<file path="src/rtl/sim_monitor_pkg.sv">
// sim_monitor_pkg: shared channel FSM states, default end-of-test tokens and channel-tag width helper.
package sim_monitor_pkg;
  typedef enum logic [2:0] {IDLE, START, DATA, PARITY, STOP, WAIT_IDLE} ch_state_e;
  localparam logic [7:0] DEF_PASS_CHAR = 8'h06;
  localparam logic [7:0] DEF_FAIL_CHAR = 8'h15;
  function automatic int CH_W(input int n);
    return (n > 1) ? $clog2(n) : 1;
  endfunction
endpackage

</file>
<file path="src/rtl/sim_uart_monitor_rx_chan.sv">
// uart_rx_chan: one UART receive lane (sync, frame FSM, one-deep pending byte).
// SIM_UART_PARITY_EN adds an even-parity bit checked between data and stop.
module uart_rx_chan
  import sim_monitor_pkg::*;
#(
  parameter int CLKS_PER_BIT = 4
) (
  input  logic       CLK,
  input  logic       RST,
  input  logic       rxd_i,
  input  logic       ack_i,
  output logic       pend_o,
  output logic [7:0] data_o,
  output logic       ferr_o,
  output logic       ovf_o
);
  localparam int CW = $clog2(CLKS_PER_BIT);
  localparam logic [CW-1:0] MID = CW'(CLKS_PER_BIT / 2 - 1);
  localparam logic [CW-1:0] LAST = CW'(CLKS_PER_BIT - 1);
`ifdef SIM_UART_PARITY_EN
  localparam ch_state_e AFTER_DATA = PARITY;
`else
  localparam ch_state_e AFTER_DATA = STOP;
`endif
  logic [1:0] sync_q;
  ch_state_e state_q;
  logic [CW-1:0] cnt_q;
  logic [2:0] bit_q;
  logic [7:0] shift_q, data_q;
  logic pend_q, ferr_q, ovf_q, rx;
  assign rx = sync_q[1];
  assign pend_o = pend_q;
  assign data_o = data_q;
  assign ferr_o = ferr_q;
  assign ovf_o = ovf_q;
  // IDLE is only ever entered with the line high, so a low level there is a falling edge
  always_ff @(posedge CLK) begin
    if (RST) begin
      sync_q <= 2'b11;
      state_q <= IDLE;
      cnt_q <= '0;
      bit_q <= '0;
      shift_q <= '0;
      data_q <= '0;
      pend_q <= 1'b0;
      ferr_q <= 1'b0;
      ovf_q <= 1'b0;
    end else begin
      sync_q <= {sync_q[0], rxd_i};
      ovf_q <= 1'b0;
      cnt_q <= cnt_q + CW'(1);
      if (ack_i) pend_q <= 1'b0;
      case (state_q)
        IDLE: begin
          cnt_q <= '0;
          bit_q <= '0;
          if (!rx) state_q <= START;
        end
        START: if (cnt_q == MID) begin
          cnt_q <= '0;
          state_q <= rx ? IDLE : DATA;
        end
        DATA: if (cnt_q == LAST) begin
          cnt_q <= '0;
          shift_q <= {rx, shift_q[7:1]};
          bit_q <= bit_q + 3'd1;
          if (bit_q == 3'd7) state_q <= AFTER_DATA;
        end
`ifdef SIM_UART_PARITY_EN
        PARITY: if (cnt_q == LAST) begin
          cnt_q <= '0;
          if (rx == ^shift_q) state_q <= STOP;
          else begin
            ferr_q <= 1'b1;
            state_q <= WAIT_IDLE;
          end
        end
`endif
        STOP: if (cnt_q == LAST) begin
          if (rx) begin
            pend_q <= 1'b1;
            data_q <= shift_q;
            ovf_q <= pend_q & ~ack_i;
            state_q <= IDLE;
          end else begin
            ferr_q <= 1'b1;
            state_q <= WAIT_IDLE;
          end
        end
        WAIT_IDLE: if (rx) state_q <= IDLE;
        default: state_q <= IDLE;
      endcase
    end
  end
endmodule

</file>
<file path="src/rtl/sim_uart_monitor.sv">
// sim_uart_monitor: multi-channel UART sniffer merging bytes into a tagged FWFT FIFO with PASS/FAIL detect.
// Define SIM_UART_PARITY_EN for even-parity frames (8E1) instead of 8N1.
module sim_uart_monitor
  import sim_monitor_pkg::*;
#(
  parameter int NUM_CH = 2,
  parameter int CLKS_PER_BIT = 4,
  parameter int FIFO_DEPTH = 16,
  parameter logic [7:0] PASS_CHAR = DEF_PASS_CHAR,
  parameter logic [7:0] FAIL_CHAR = DEF_FAIL_CHAR,
  localparam int CW = CH_W(NUM_CH)
) (
  input  logic              CLK,
  input  logic              RST,
  input  logic [NUM_CH-1:0] RXD,
  output logic              OUT_VALID,
  input  logic              OUT_READY,
  output logic [7:0]        OUT_DATA,
  output logic [CW-1:0]     OUT_CH,
  output logic [NUM_CH-1:0] FRAME_ERR,
  output logic              OVERFLOW,
  output logic              DONE,
  output logic              PASS
);
  localparam int AW = $clog2(FIFO_DEPTH);
  logic [NUM_CH-1:0] pend, ack, ovf;
  logic [7:0] ch_data [NUM_CH];
  logic gnt_v, pop, push, full, ovf_q, done_q, pass_q;
  logic [CW-1:0] gnt_ch, ptr_q;
  logic [7:0] gnt_data;
  logic [8+CW-1:0] mem_q [FIFO_DEPTH];
  logic [AW-1:0] wr_q, rd_q;
  logic [AW:0] cnt_q;
  for (genvar i = 0; i < NUM_CH; i++) begin : g_ch
    uart_rx_chan #(.CLKS_PER_BIT(CLKS_PER_BIT)) u_chan (
      .CLK(CLK), .RST(RST), .rxd_i(RXD[i]), .ack_i(ack[i]),
      .pend_o(pend[i]), .data_o(ch_data[i]), .ferr_o(FRAME_ERR[i]), .ovf_o(ovf[i])
    );
  end
  // Scan downward so the pending channel closest after ptr_q wins
  always_comb begin
    gnt_v = 1'b0;
    gnt_ch = '0;
    for (int k = NUM_CH - 1; k >= 0; k--)
      if (pend[(int'(ptr_q) + k) % NUM_CH]) begin
        gnt_v = 1'b1;
        gnt_ch = CW'((int'(ptr_q) + k) % NUM_CH);
      end
  end
  assign gnt_data = ch_data[gnt_ch];
  assign ack = gnt_v ? (NUM_CH'(1) << gnt_ch) : '0;
  assign OUT_VALID = cnt_q != '0;
  assign full = cnt_q == (AW+1)'(FIFO_DEPTH);
  assign pop = OUT_VALID & OUT_READY;
  assign push = gnt_v & (~full | pop);
  assign {OUT_CH, OUT_DATA} = OUT_VALID ? mem_q[rd_q] : '0;
  assign OVERFLOW = ovf_q;
  assign DONE = done_q;
  assign PASS = pass_q;
  always_ff @(posedge CLK)
    if (push) mem_q[wr_q] <= {gnt_ch, gnt_data};
  always_ff @(posedge CLK) begin
    if (RST) begin
      wr_q <= '0;
      rd_q <= '0;
      cnt_q <= '0;
      ptr_q <= '0;
      ovf_q <= 1'b0;
      done_q <= 1'b0;
      pass_q <= 1'b0;
    end else begin
      if (push) wr_q <= wr_q + AW'(1);
      if (pop) rd_q <= rd_q + AW'(1);
      cnt_q <= cnt_q + (AW+1)'(push) - (AW+1)'(pop);
      if (gnt_v) ptr_q <= (int'(gnt_ch) == NUM_CH - 1) ? '0 : gnt_ch + CW'(1);
      if ((gnt_v & ~push) | (|ovf)) ovf_q <= 1'b1;
      if (gnt_v & ~done_q & (gnt_data == PASS_CHAR | gnt_data == FAIL_CHAR)) begin
        done_q <= 1'b1;
        pass_q <= gnt_data == PASS_CHAR;
      end
    end
  end
endmodule
</file>
<file path="config.mk">
export PLATFORM = asap7
export DESIGN_NAME = sim_uart_monitor
export DESIGN_NICKNAME = d
export VERILOG_FILES = /design/src/rtl/sim_monitor_pkg.sv /design/src/rtl/sim_uart_monitor_rx_chan.sv /design/src/rtl/sim_uart_monitor.sv
export SDC_FILE = /design/constraint.sdc
export NUM_CORES = 1
export LEC_CHECK = 0
export BUFFER_PORTS_ARGS = -buffer_cell BUFx4_ASAP7_75t_R
export CAP_MARGIN = 20
export CORE_MARGIN = 1
export CORE_UTILIZATION = 40
export CORNER = WC
export CTS_BUF_LIST = BUFx8_ASAP7_75t_R BUFx16f_ASAP7_75t_R
export CTS_CLUSTER_DIAMETER = 25
export DETAILED_ROUTE_END_ITERATION = 10
export HOLD_SLACK_MARGIN = 6.0
export PLACE_DENSITY = 0.59
export SYNTH_ARGS = -nofsm -noshare
export SYNTH_HDL_FRONTEND = slang
export SYNTH_SLANG_ARGS = --single-unit
</file>
<file path="constraint.sdc">
# times in ps, capacitances in fF
create_clock -name CLK -period 490 [get_ports CLK]
set_input_delay 73.5 -clock CLK [delete_from_list [all_inputs] [get_ports CLK]]
set_output_delay 73.5 -clock CLK [all_outputs]
set_load 1 [all_outputs]
</file>
* Yosys cells after proc, flatten, opt, wreduce, memory -nomap -nowiden
Memory sizes are Yosys's and may differ from the RTL's. A register that Yosys moved wholly into a read port is not among the register bits.
Index checks and enable logic that the tools add are counted.
** Storage, ports and cells
- Register bits :: 75
- Memory bits (writable) :: 144
- Output and inout bits :: 15
- Word-level logic and storage cells :: 165
- Memories :: 1
** Cells by class
- Add/sub/neg operators :: 10
- Magnitude comparators :: 3
- Equal/unequal tests :: 29
- Shift operators :: 1
- Muxes and demuxes :: 55
- Bitwise operators :: 23
- Reduce and logical (&&, ||, !) cells :: 18
** Memories
- mem_q :: depth 16, width 9, read ports 1, clocked after memory_dff 1, wr ports 1, line sim_uart_monitor.sv:31 : logic [8+CW-1:0] mem_q [FIFO_DEPTH];
** Operators by type and width (number)
- 3-bit two-way mux :: 16
- 3-bit case mux with 5 select lines :: 2
- 8-bit two-way mux :: 3
- 1-bit two-way mux :: 20
- 2-bit by 1-bit inequality test with 1-bit output, second input constant :: 10
- 3-bit == test, second input constant :: 6
- 2-bit two-way mux :: 7
- 2-bit case mux with 3 select lines :: 2
- 3-bit case mux with 2 select lines :: 2
- 3-bit AND reduction :: 4
- 6-bit AND reduction :: 2
- 1-bit inverter :: 11
- 9-bit two-way mux :: 1
- 4-bit by 1-bit adder with 4-bit output, second input constant :: 2
- 8-bit by 3-bit == test with 1-bit output, second input constant :: 1
- 8-bit by 5-bit == test with 1-bit output, second input constant :: 1
- 4-bit two-way mux :: 2
- 2-bit AND reduction :: 4
- 4-bit OR reduction :: 2
- 1-bit bitwise AND :: 7
- 3-bit by 1-bit adder with 3-bit output, second input constant :: 2
- 3-bit by 1-bit == test with 1-bit output, second input constant :: 2
- 3-bit by 2-bit == test with 1-bit output, second input constant :: 2
- 3-bit logical NOT :: 2
- 18 further kinds :: 26

* Depth between registers and ports, before layout
Gate-level depths: netlist of the first run.
- Word-level depth :: 14
- Depth in mapped cells :: 12

* Hierarchy
Synthesis of the first run repeated with hierarchy kept, for this count alone.
** Unflattened totals
- Cells, all modules :: 1258
- Area, all modules :: 158.295 µm²
** By module, submodules not included
- sim_uart_monitor :: instances 1, cells an instance 948, area each 119.046 µm²
- uart_rx_chan :: instances 2, cells an instance 155, area each 19.625 µm²

* Least setup slack after synthesis of the first run
OpenSTA, ideal clock, no wires.
- Kind :: register to register
- Start point :: register cnt_q[2]
- End point :: register cnt_q[4]
- Library setup time :: 8.7 ps
- Data arrival time :: 525.8 ps
- Path slack :: -44.5 ps
- Cell stages (with the launch flop) :: 12
- Clock period less this slack :: 534.5 ps
- Cell sequence :: DFFHQNx1 AND4x2 NAND2x1 NAND2x1 XOR2x2 NAND2x1 FAx1 INVx1 OR4x1 NAND2x1 XNOR2x2 AND2x2
** On the way
- Cells in the longest elaborated chain, start to end :: 6
** RTL lines
- from (decl) :: line sim_uart_monitor.sv:33 : logic [AW:0] cnt_q;
- from (signal assigned) :: line sim_uart_monitor.sv:74 : cnt_q <= cnt_q + (AW+1)'(push) - (AW+1)'(pop);
- 5-bit nonzero test or 5-bit == test (tied branches) :: line sim_uart_monitor.sv:52, sim_uart_monitor.sv:53
- 1-bit bitwise AND or 1-bit inverter (tied branches) :: line sim_uart_monitor.sv:54, sim_uart_monitor.sv:55
- 1-bit bitwise OR :: line sim_uart_monitor.sv:55 : assign push = gnt_v & (~full | pop);
- 1-bit bitwise AND :: line sim_uart_monitor.sv:55
- 5-bit by 1-bit adder with 5-bit output :: line sim_uart_monitor.sv:74
- 5-bit by 1-bit subtractor with 5-bit output * :: line sim_uart_monitor.sv:74
Every way passes the cells marked *; elsewhere a longest branch is shown, timed or not.
A chain may end at the register's enable or synchronous reset.

==> results.json, run 1 <==
{
  "final_cell_mix": "DFFHQNx1 (222), NAND2x1 (163), INVx1 (129), OA211x2 (119), AO21x1 (114)",
  "max-slew-margin-rel_pct": 28.2,
  "p_sw_share_pct": 25.5,
  "timing.fmax_mhz": 1630,
  "dr.pass1.iters": 4,
  "r2r_start": "cnt_q[1]",
  "grt_max_degree": 45,
  "leakage_nw": 2210,
  "die_w_um": 21.8,
  "post-route-worst-setup-slack_ps": -122,
  "worstMarginPinSlew_ps": 230,
  "finalSetupViolations": 9,
  "report.final.slew_viol_count": 0,
  "routed_wl_mm": 2.80,
  "ant_nets": 0,
  "final_cells": 1387,
  "overflow": 0,
  "initial_utilization_pct": 40.7,
  "violations": "setup timing",
  "insertion_delay_ps": 120,
  "drt_iter0_markers": 244,
  "grt_pass1_vias": 8768,
  "syn_area_per_cell_um2": 0.125,
  "rr_endpoint": "cnt_q[4]",
  "layout_commonest_cell": "DFFHQNx1",
  "synth_top_area_share_pct": 41.7,
  "seqPwrFrac_pct": 40.5,
  "vias_per_cell": 7.00,
  "min_period_over_period_pct": 125,
  "combPwrFrac_pct": 26.7,
  "layout.nets": 1229,
  "synth_area_um2": 156,
  "ys_ff_latch": 223,
  "cts_sinks": 223,
  "switching_power_mw": 0.287,
  "status": "finished with violations",
  "antenna_cells": 0,
  "synth-warning-count": 1,
  "hold_violations": 0,
  "die_area_um2": 473,
  "dp.cells": 1332,
  "num_rows": 72,
  "intPower_mw": 0.836,
  "cts-root-buf": "BUFx8",
  "wl_per_cell_um": 2.02,
  "vias": 9710,
  "post-route-drc-count": 0,
  "gp_congestion": 0.547,
  "ys.flop_type": "DFFHQNx1",
  "die_y_um": 21.8,
  "io_buffers": 19,
  "power_frac_clock_pct": 32.8,
  "r2r_setup_slack_ps": 8,
  "cts_made_buffers": 28,
  "fill_cells": 1900,
  "gr-usage-all-layers_pct": 7.05,
  "rsz0062_at_grt": "true",
  "synthArstFlopShare_pct": 0,
  "whs_endpoint": "g_ch[1].u_chan.sync_q[0]",
  "hpwl_mm": 1.81,
  "drive_gt1_share_pct": 29.4,
  "grt_pass1_wl_mm": 4.41,
  "path_class": "flip-flop to output port",
  "cap_viol_max_count": 0,
  "ys_seq_area_share_pct": 41.7,
  "crit_fanout": 11,
  "skew_ps": 7.77,
  "yosys.area.top_type": "DFFHQNx1",
  "power_density_mw_per_mm2": 6810,
  "ys_types": 36,
  "synthTopCellsByArea": "DFFHQNx1 (42%), NAND2x1 (9.2%), OA211x2 (8.9%)",
  "holdCritPathClass": "primary input to flip-flop",
  "critPathRequiredTime_ps": 417,
  "path_clk_slew_ps": 22,
  "fin_crit_ps": 612,
  "coreArea_um2": 383,
  "h-tree-depth": 1,
  "irDropWorstVdd_mv": 2.71,
  "ioPinCount": 20,
  "cts_tree": "done",
  "synth.net_count": 1252,
  "hold_depth": 3,
  "hold_start": "RXD[1]",
  "end_kind": "output port",
  "synthCells": 1246,
  "arrival_ps": 539,
  "syn_to_final_growth_pct": 5.90,
  "power_mw": 1.13,
  "cts_buffer_depth": 3,
  "worstSetupStartpointType": "flip-flop",
  "r2r_cells": 12
}
## what timing repair did
action | CTS | global route
setup buffers | 0 | 3
pin swaps | 0 | 9
setup endpoints to repair | 9 | 65
gates resized for setup | 3 | 10
endpoints found under the hold margin | 2 | 0
hold buffers | 2 | 0
## state kept, by name, summed over array words and instances, names as in the netlist, 4 cells and up, named ones only
name,cells
mem_q,144
g_ch.u_chan.data_o,16
rd_q,4
g_ch.u_chan.sync_q,4
g_ch.u_chan.shift_q,16
g_ch.u_chan.cnt_q,4
cnt_q,5
g_ch.u_chan.bit_q,6
g_ch.u_chan.state_q,6
wr_q,4
## cells by family (layout without fill, tap and decap cells)
| family | Yosys count | in the layout | synth area share, % |
|---|---|---|---|
| fa+ha+maj | 1 | 1 | 0.131 |
| xor+xnor | 13 | 13 | 1.34 |
| flops | 223 | 223 | 41.7 |
| simple gates | 427 | 427 | 24.5 |
| compound gates | 323 | 323 | 21.8 |
| buf+inv | 259 | 256 | 10.6 |
## worst max-delay path by stage
stage | to | slack, ps | cells past startpoint
final | OUT_DATA[6] | -122 | 7
after floorplan | cnt_q[4] | -34 | 12
after global routing | OUT_DATA[6] | -139 | 6
after CTS | OUT_DATA[2] | -125 | 7
after detailed placement | cnt_q[4] | 3 | 12
after global placement | cnt_q[4] | 5 | 12
## layer usage
metal | track usage [%] | wire (um)
M7 | 0 | 0
M6 | 0 | 0
M5 | 1.13 | 53
M4 | 1.59 | 146
M3 | 13.6 | 1300
M2 | 18.0 | 1300
## through the flow
stage               hold slack [ps]  area, um^2  setup TNS, ps  setup slack, ps  utilization (%)
floorplan                      67.4         156          -34.0            -34.0                -
global placement               67.7         157              0             4.87             40.9
detailed placement             69.1         157              0             2.69             40.9
CTS                            21.8         164          -1107             -125             42.9
global route                   20.1         165          -1241             -139             43.1
finish                         27.2         165          -1070             -122             43.1
## cell type report
type,instances,area [um^2],area share [%]
Clock inverter,10,0.496,0.300
Clock buffer,40,7.00,4.23
Inverter,125,5.51,3.33
Multi-Input combinational cell,764,74.7,45.2
Sequential cell,223,65.1,39.4
Timing Repair Buffer,81,8.33,5.04
Tap cell,144,4.20,2.54
## power by group through the flow
stage / Combinational (mW) / Clock, mW / Sequential (mW)
after floorplan: 0.223 / 0 / 0.470
after global placement: 0.295 / 0 / 0.469
after detailed placement: 0.296 / 0 / 0.470
after CTS: 0.298 / 0.375 / 0.456
after global routing: 0.314 / 0.390 / 0.457
final: 0.300 / 0.369 / 0.456
## worst max-delay path, stage by stage, from the launching register on
cell	delay, ps
DFFHQNx3	127
BUFx12f	46
BUFx6f	32
OA211x2	48
OR3x1	55
AND3x1	34
OA21x2	36
BUFx4	39
## synth_stat cells, types with 2 or more instances
library cell / instances
AOI211x1: 6
AND4x1: 8
NOR2x1: 113
BUFx3: 27
OR2x2: 8
INVx1: 123
INVx2: 2
AND3x1: 38
AOI21x1: 14
XNOR2x2: 10
AND2x2: 23
AND5x1: 3
OR4x1: 9
NAND2x1: 165
OAI21x1: 3
OA21x2: 63
BUFx12f: 3
NAND2x2: 4
BUFx4f: 2
OR5x1: 2
XOR2x2: 3
BUFx6f: 4
AO21x1: 114
OA211x2: 119
BUFx2: 98
DFFHQNx1: 223
OR3x1: 50
Note: power is estimated with default switching activity, not from simulation.
==> inputs of run 2 (changes only) <==
CELL_PAD_IN_SITES_DETAIL_PLACEMENT = 1   (was not set)
CELL_PAD_IN_SITES_GLOBAL_PLACEMENT = 1   (was not set)
PLACE_DENSITY = 0.7   (was 0.59)
==> results.json, run 2 (same netlist as run 1, synthesis figures left out) <==
{
  "status": "finished with violations",
  "violations": "setup timing",
  "fill_cells": 2377,
  "routed_wl_mm": 2.97,
  "path_clk_slew_ps": 22,
  "m3_length_mm": 1.41,
  "path_class": "flip-flop to output port",
  "fin_crit_ps": 614,
  "gp_congestion": 0.536,
  "layout_commonest_cell": "DFFHQNx1",
  "vias_per_cell": 7.14,
  "irDropWorstVdd_mv": 2.87,
  "p_sw_share_pct": 26.3,
  "worstMarginPinSlew_ps": 225,
  "post-route-drc-count": 0,
  "antenna_cells": 0,
  "cts_made_buffers": 29,
  "h-tree-depth": 1,
  "layout.nets": 1232,
  "cts-root-buf": "BUFx8",
  "cts_tree": "done",
  "crit_fanout": 17,
  "max-slew-margin-rel_pct": 29.8,
  "leakage_nw": 2200,
  "gr-usage-all-layers_pct": 7.53,
  "switching_power_mw": 0.291,
  "combPwrFrac_pct": 27.7,
  "syn_to_final_growth_pct": 5.67,
  "grt_pass1_wl_mm": 4.72,
  "cap_viol_max_count": 0,
  "dr.pass1.iters": 4,
  "insertion_delay_ps": 122,
  "num_rows": 72,
  "timing.fmax_mhz": 1630,
  "drt-m2-wl_mm": 1.35,
  "io_buffers": 19,
  "wl_per_cell_um": 2.14,
  "report.final.slew_viol_count": 0,
  "drive_gt1_share_pct": 29.4,
  "ant_nets": 0,
  "die_area_um2": 473,
  "wl_m4_um": 152,
  "post-route-worst-setup-slack_ps": -124,
  "power_frac_clock_pct": 31.2,
  "cts_buffer_depth": 3,
  "overflow": 0,
  "r2r_setup_slack_ps": 5,
  "timing.critical_path.buf_inv": 3,
  "drt_iter0_markers": 189,
  "rsz0062_at_grt": "true",
  "cts_sinks": 223,
  "final_area_um2": 165,
  "crit_path_frequent_cell": "BUFx6f",
  "ioPinCount": 20,
  "finalSetupViolations": 9,
  "grt_pass1_vias": 9495,
  "min_period_over_period_pct": 125,
  "critPathRequiredTime_ps": 417,
  "slowest_stage": "DFFHQNx3",
  "coreArea_um2": 383,
  "seqPwrFrac_pct": 41.1,
  "largest_reg_flops": 144,
  "skew_ps": 9.10,
  "holdCritPathClass": "primary input to flip-flop",
  "final_cell_mix": "DFFHQNx1 (222), NAND2x1 (162), INVx1 (134), OA211x2 (119), AO21x1 (114)",
  "die_y_um": 21.8,
  "die_w_um": 21.8,
  "hpwl_mm": 1.95,
  "regMostFlops": "mem_q",
  "cp_top_family": "buffers and inverters",
  "arrival_ps": 541,
  "hold_violations": 0,
  "cp_cell_sequence": "BUFx6f -> BUFx6f -> OA211x2 -> OR3x1 -> AND3x1 -> OA21x2 -> BUFx4",
  "power_mw": 1.11,
  "initial_utilization_pct": 40.7,
  "power_density_mw_per_mm2": 6710,
  "end_kind": "output port",
  "grt_max_degree": 59,
  "placed_cell_area_um2": 157,
  "critPathMaxStageDelay_ps": 112,
  "intPower_mw": 0.814,
  "vias": 9918,
  "worstSetupStartpointType": "flip-flop"
}
[run 2: cell count changes in the layout (fill, tap and decap cells not counted), sizes merged]
cell  before  now
BUF      121  118
INV      135  141
[run 2: worst paths after layout]
check,end,from,cells after the start
min reg2reg,g_ch[0].u_chan.sync_q[1],g_ch[0].u_chan.sync_q[0],1
max,OUT_DATA[2],flip-flop,7
min,g_ch[0].u_chan.sync_q[0],RXD[0],3
max reg2reg,cnt_q[4],cnt_q[2],11
[run 2: cell type report]
type | count | area [um^2] | area share (%)
multi-input cells | 764 | 74.8 | 45.4
flip-flops and latches | 223 | 65.1 | 39.4
repair buffers | 83 | 8.35 | 5.07
clock buffers | 35 | 6.12 | 3.71
inverters | 125 | 5.51 | 3.34
well taps | 144 | 4.20 | 2.55
clock inverters | 16 | 0.831 | 0.504
[run 2: repair_timing]
action	in CTS	in global routing
endpoints found under the setup margin	14	90
gates resized for setup	1	16
hold buffers	3	0
pin swaps	5	7
hold endpoints to repair	5	0
setup buffers	3	3
[run 2: power by group through the flow]
stage / clock (mW) / combinational (mW) / sequential, mW
3_5_place_dp: 0 / 0.302 / 0.469
5_1_grt: 0.367 / 0.322 / 0.456
4_1_cts: 0.352 / 0.306 / 0.455
2_1_floorplan: 0 / 0.223 / 0.470
6_report: 0.346 / 0.306 / 0.455
3_3_place_gp: 0 / 0.300 / 0.469
[run 2: per-stage QoR]
| stage | TNS (ps) | hold WS, ps | utilization [%] | setup slack (ps) | cells |
|---|---|---|---|---|---|
| 2_1_floorplan | -34.0 | 67.4 | - | -34.0 | 1246 |
| 3_3_place_gp | 0 | 68.1 | 40.9 | 3.35 | 1330 |
| 3_5_place_dp | 0 | 69.5 | 40.9 | 1.38 | 1330 |
| 4_1_cts | -1141 | 21.3 | 42.8 | -129 | 1387 |
| 5_1_grt | -1285 | 17.3 | 43.0 | -144 | 1390 |
| 6_report | -1097 | 25.8 | 43.0 | -124 | 1390 |
[run 2: layer usage]
metal	global-route usage, %	part of all wire, %	vias up
M7	0	0	-
M6	0	0	0
M5	1.26	1.9	0
M4	1.53	5.1	51
M3	15.1	47	264
M2	18.7	46	5552
M1	-	-	4051
[run 2: worst reg2reg max path, stage delays in order, from the launching register on]
cell	delay, ps
DFFHQNx1	80
AND4x2	64
NAND2x2	23
NAND2x2	20
XOR2x2	42
NAND2x2	17
FAx1	42
INVx1	27
OR4x1	57
NAND2x1	23
XNOR2x2	54
AND2x2	29
==> inputs of run 3 (changes only) <==
ABC_AREA = 1   (was not set)
==> results.json, run 3 <==
{
  "die_w_um": 21.7,
  "placed_cell_area_um2": 155,
  "holdCritPathClass": "primary input to flip-flop",
  "grt_max_degree": 45,
  "power_mw": 1.05,
  "max-slew-margin-rel_pct": 47.5,
  "final_area_um2": 163,
  "violations": "setup timing",
  "critPathCapture": "OUT_DATA[0]",
  "layout_commonest_cell": "AO21x1",
  "power_frac_clock_pct": 33.0,
  "largest_reg_flops": 144,
  "gr-usage-all-layers_pct": 7.50,
  "r2r_start": "cnt_q[1]",
  "grt_pass1_wl_mm": 4.60,
  "timing.critical_path.buf_inv": 2,
  "num_rows": 72,
  "holdWs_ps": 28.3,
  "yosys.area.top_type": "DFFHQNx1",
  "cp_num_cells": 7,
  "power_density_mw_per_mm2": 6430,
  "fill_cells": 2332,
  "fin_crit_ps": 591,
  "yosysMostFrequentCell": "AO21x1",
  "post-route-drc-count": 0,
  "h-tree-depth": 1,
  "rr_endpoint": "cnt_q[4]",
  "ys_types": 31,
  "synthTopCellsByCount": "AO21x1 (234), DFFHQNx1 (223), NAND2x1 (190), INVx1 (88), BUFx2 (84)",
  "hold_violations": 0,
  "worstMarginPinSlew_ps": 168,
  "routed_wl_mm": 2.84,
  "layout.nets": 1197,
  "ant_nets": 0,
  "drt_iter0_markers": 143,
  "end_kind": "output port",
  "synth.net_count": 1202,
  "ys_ff_latch": 223,
  "skew_ps": 7.65,
  "cp_top_family": "compound AO/OA/AOI/OAI gates",
  "dr.pass1.iters": 4,
  "path_clk_slew_ps": 22,
  "cts_tree": "done",
  "syn_area_per_cell_um2": 0.129,
  "report.final.slew_viol_count": 0,
  "antenna_cells": 0,
  "tns_ps": -858,
  "io_buffers": 19,
  "crit_fanout": 44,
  "post-route-worst-setup-slack_ps": -101,
  "grt_pass1_vias": 9162,
  "die_y_um": 21.7,
  "cts_buffer_depth": 3,
  "vias": 9586,
  "overflow": 0,
  "synthTopCellsByArea": "DFFHQNx1 (42%), AO21x1 (13%), NAND2x1 (11%)",
  "vias_per_cell": 7.07,
  "syn_to_final_growth_pct": 5.37,
  "timing.fmax_mhz": 1690,
  "critPathRequiredTime_ps": 417,
  "ys_seq_area_share_pct": 42.1,
  "irDropWorstVdd_mv": 1.83,
  "final_cell_mix": "AO21x1 (233), DFFHQNx1 (221), NAND2x1 (190), INVx1 (94), OA21x2 (83)",
  "min_period_over_period_pct": 121,
  "cts_sinks": 223,
  "coreArea_um2": 381,
  "status": "finished with violations",
  "insertion_delay_ps": 120,
  "wl_per_cell_um": 2.09,
  "cap_viol_max_count": 0,
  "rsz0062_at_grt": "true",
  "ioPinCount": 20,
  "initial_utilization_pct": 40.6,
  "r2r_setup_slack_ps": 19,
  "leakage_nw": 2270,
  "ys.flop_type": "DFFHQNx1",
  "cp_cell_sequence": "BUFx12f -> AO21x1 -> AO21x1 -> AO21x1 -> AO21x1 -> AOI21x1 -> BUFx4",
  "crit_path_frequent_cell": "AO21x1",
  "die_area_um2": 469,
  "synth-warning-count": 1,
  "switching_power_mw": 0.288,
  "path_class": "flip-flop to output port",
  "intPower_mw": 0.756,
  "finalSetupViolations": 9,
  "seqPwrFrac_pct": 43.0,
  "synthCells": 1196,
  "critPathMaxStageDelay_ps": 127,
  "gp_congestion": 0.548,
  "worstSetupStartpointType": "flip-flop",
  "r2r_cells": 11,
  "hpwl_mm": 1.93,
  "regMostFlops": "mem_q",
  "dpl_worst_slack_ps": 13.3,
  "slowest_stage": "DFFHQNx3",
  "combPwrFrac_pct": 23.9,
  "synthArstFlopShare_pct": 0,
  "synth_top_area_share_pct": 42.1,
  "drive_gt1_share_pct": 22.6,
  "cts_made_buffers": 28,
  "cts-root-buf": "BUFx8",
  "synth_area_um2": 155,
  "arrival_ps": 517,
  "p_sw_share_pct": 27.5
}
[run 3: layer usage]
metal,up-vias,track usage [%],routed length [um]
M1,3943,-,-
M2,5347,18.0,1250
M3,248,15.4,1380
M4,48,1.54,143
M5,0,1.35,61
M6,0,0,0
M7,-,0,0
[run 3: layout make-up]
type                    instances  area [um^2]  area share [%]
well taps                     144         4.20            2.58
repair buffers                 78         8.14            5.00
clock buffers                  35         6.12            3.76
inverters                      91         4.14            2.54
clock inverters                15        0.758           0.466
multi-input cells             769         74.4            45.7
flip-flops and latches        223         65.1            40.0
[run 3: through the flow]
stage	util, %	std cells
finish	42.7	1355
global route	42.7	1355
CTS	42.7	1354
detailed placement	40.7	1302
global placement	40.7	1302
floorplan	-	1196
[run 3: worst min-delay path by stage]
| stage | slack (ps) | end | start | depth (start not counted) |
|---|---|---|---|---|
| after floorplan | 67 | g_ch[0].u_chan.sync_q[1] | g_ch[0].u_chan.sync_q[0] | 1 |
| after global placement | 68 | g_ch[0].u_chan.sync_q[1] | g_ch[0].u_chan.sync_q[0] | 1 |
| after detailed placement | 69 | g_ch[0].u_chan.sync_q[1] | g_ch[0].u_chan.sync_q[0] | 1 |
| after CTS | 22 | g_ch[1].u_chan.sync_q[0] | RXD[1] | 3 |
| after global routing | 18 | g_ch[1].u_chan.sync_q[0] | RXD[1] | 3 |
| final | 28 | g_ch[1].u_chan.sync_q[0] | RXD[1] | 3 |
[run 3: cell families (layout without fill, tap and decap cells)]
| kind of cell | Yosys count | in the layout | share of synthesized area [%] |
|---|---|---|---|
| xor+xnor | 3 | 3 | 0.311 |
| fa+ha+maj | 1 | 1 | 0.132 |
| buf+inv | 204 | 219 | 9.84 |
| flops | 223 | 223 | 42.1 |
| compound gates | 460 | 460 | 29.7 |
| simple gates | 305 | 305 | 17.9 |
[run 3: worst reg2reg max path: stages (launching register included)]
cell      delay, ps
DFFHQNx1         92
NAND2x2          36
NOR2x2           33
AOI21x1          30
NOR2x1           26
OAI21x1          36
FAx1             35
INVx1            35
NOR2x1           27
AO32x1           47
XOR2x2           43
NOR2x1           15
[run 3: what timing repair did]
action / 4_1_cts / 5_1_grt
setup buffers: 0 / 1
hold buffers: 2 / 0
setup endpoints to repair: 10 / 51
resized for setup: 15 / 3
endpoints found under the hold margin: 2 / 0
[run 3: power groups by stage]
stage | combinational, mW | clock [mW] | sequential, mW
global placement | 0.241 | 0 | 0.464
finish | 0.251 | 0.346 | 0.450
CTS | 0.252 | 0.351 | 0.450
floorplan | 0.199 | 0 | 0.464
detailed placement | 0.244 | 0 | 0.464
global route | 0.265 | 0.366 | 0.451
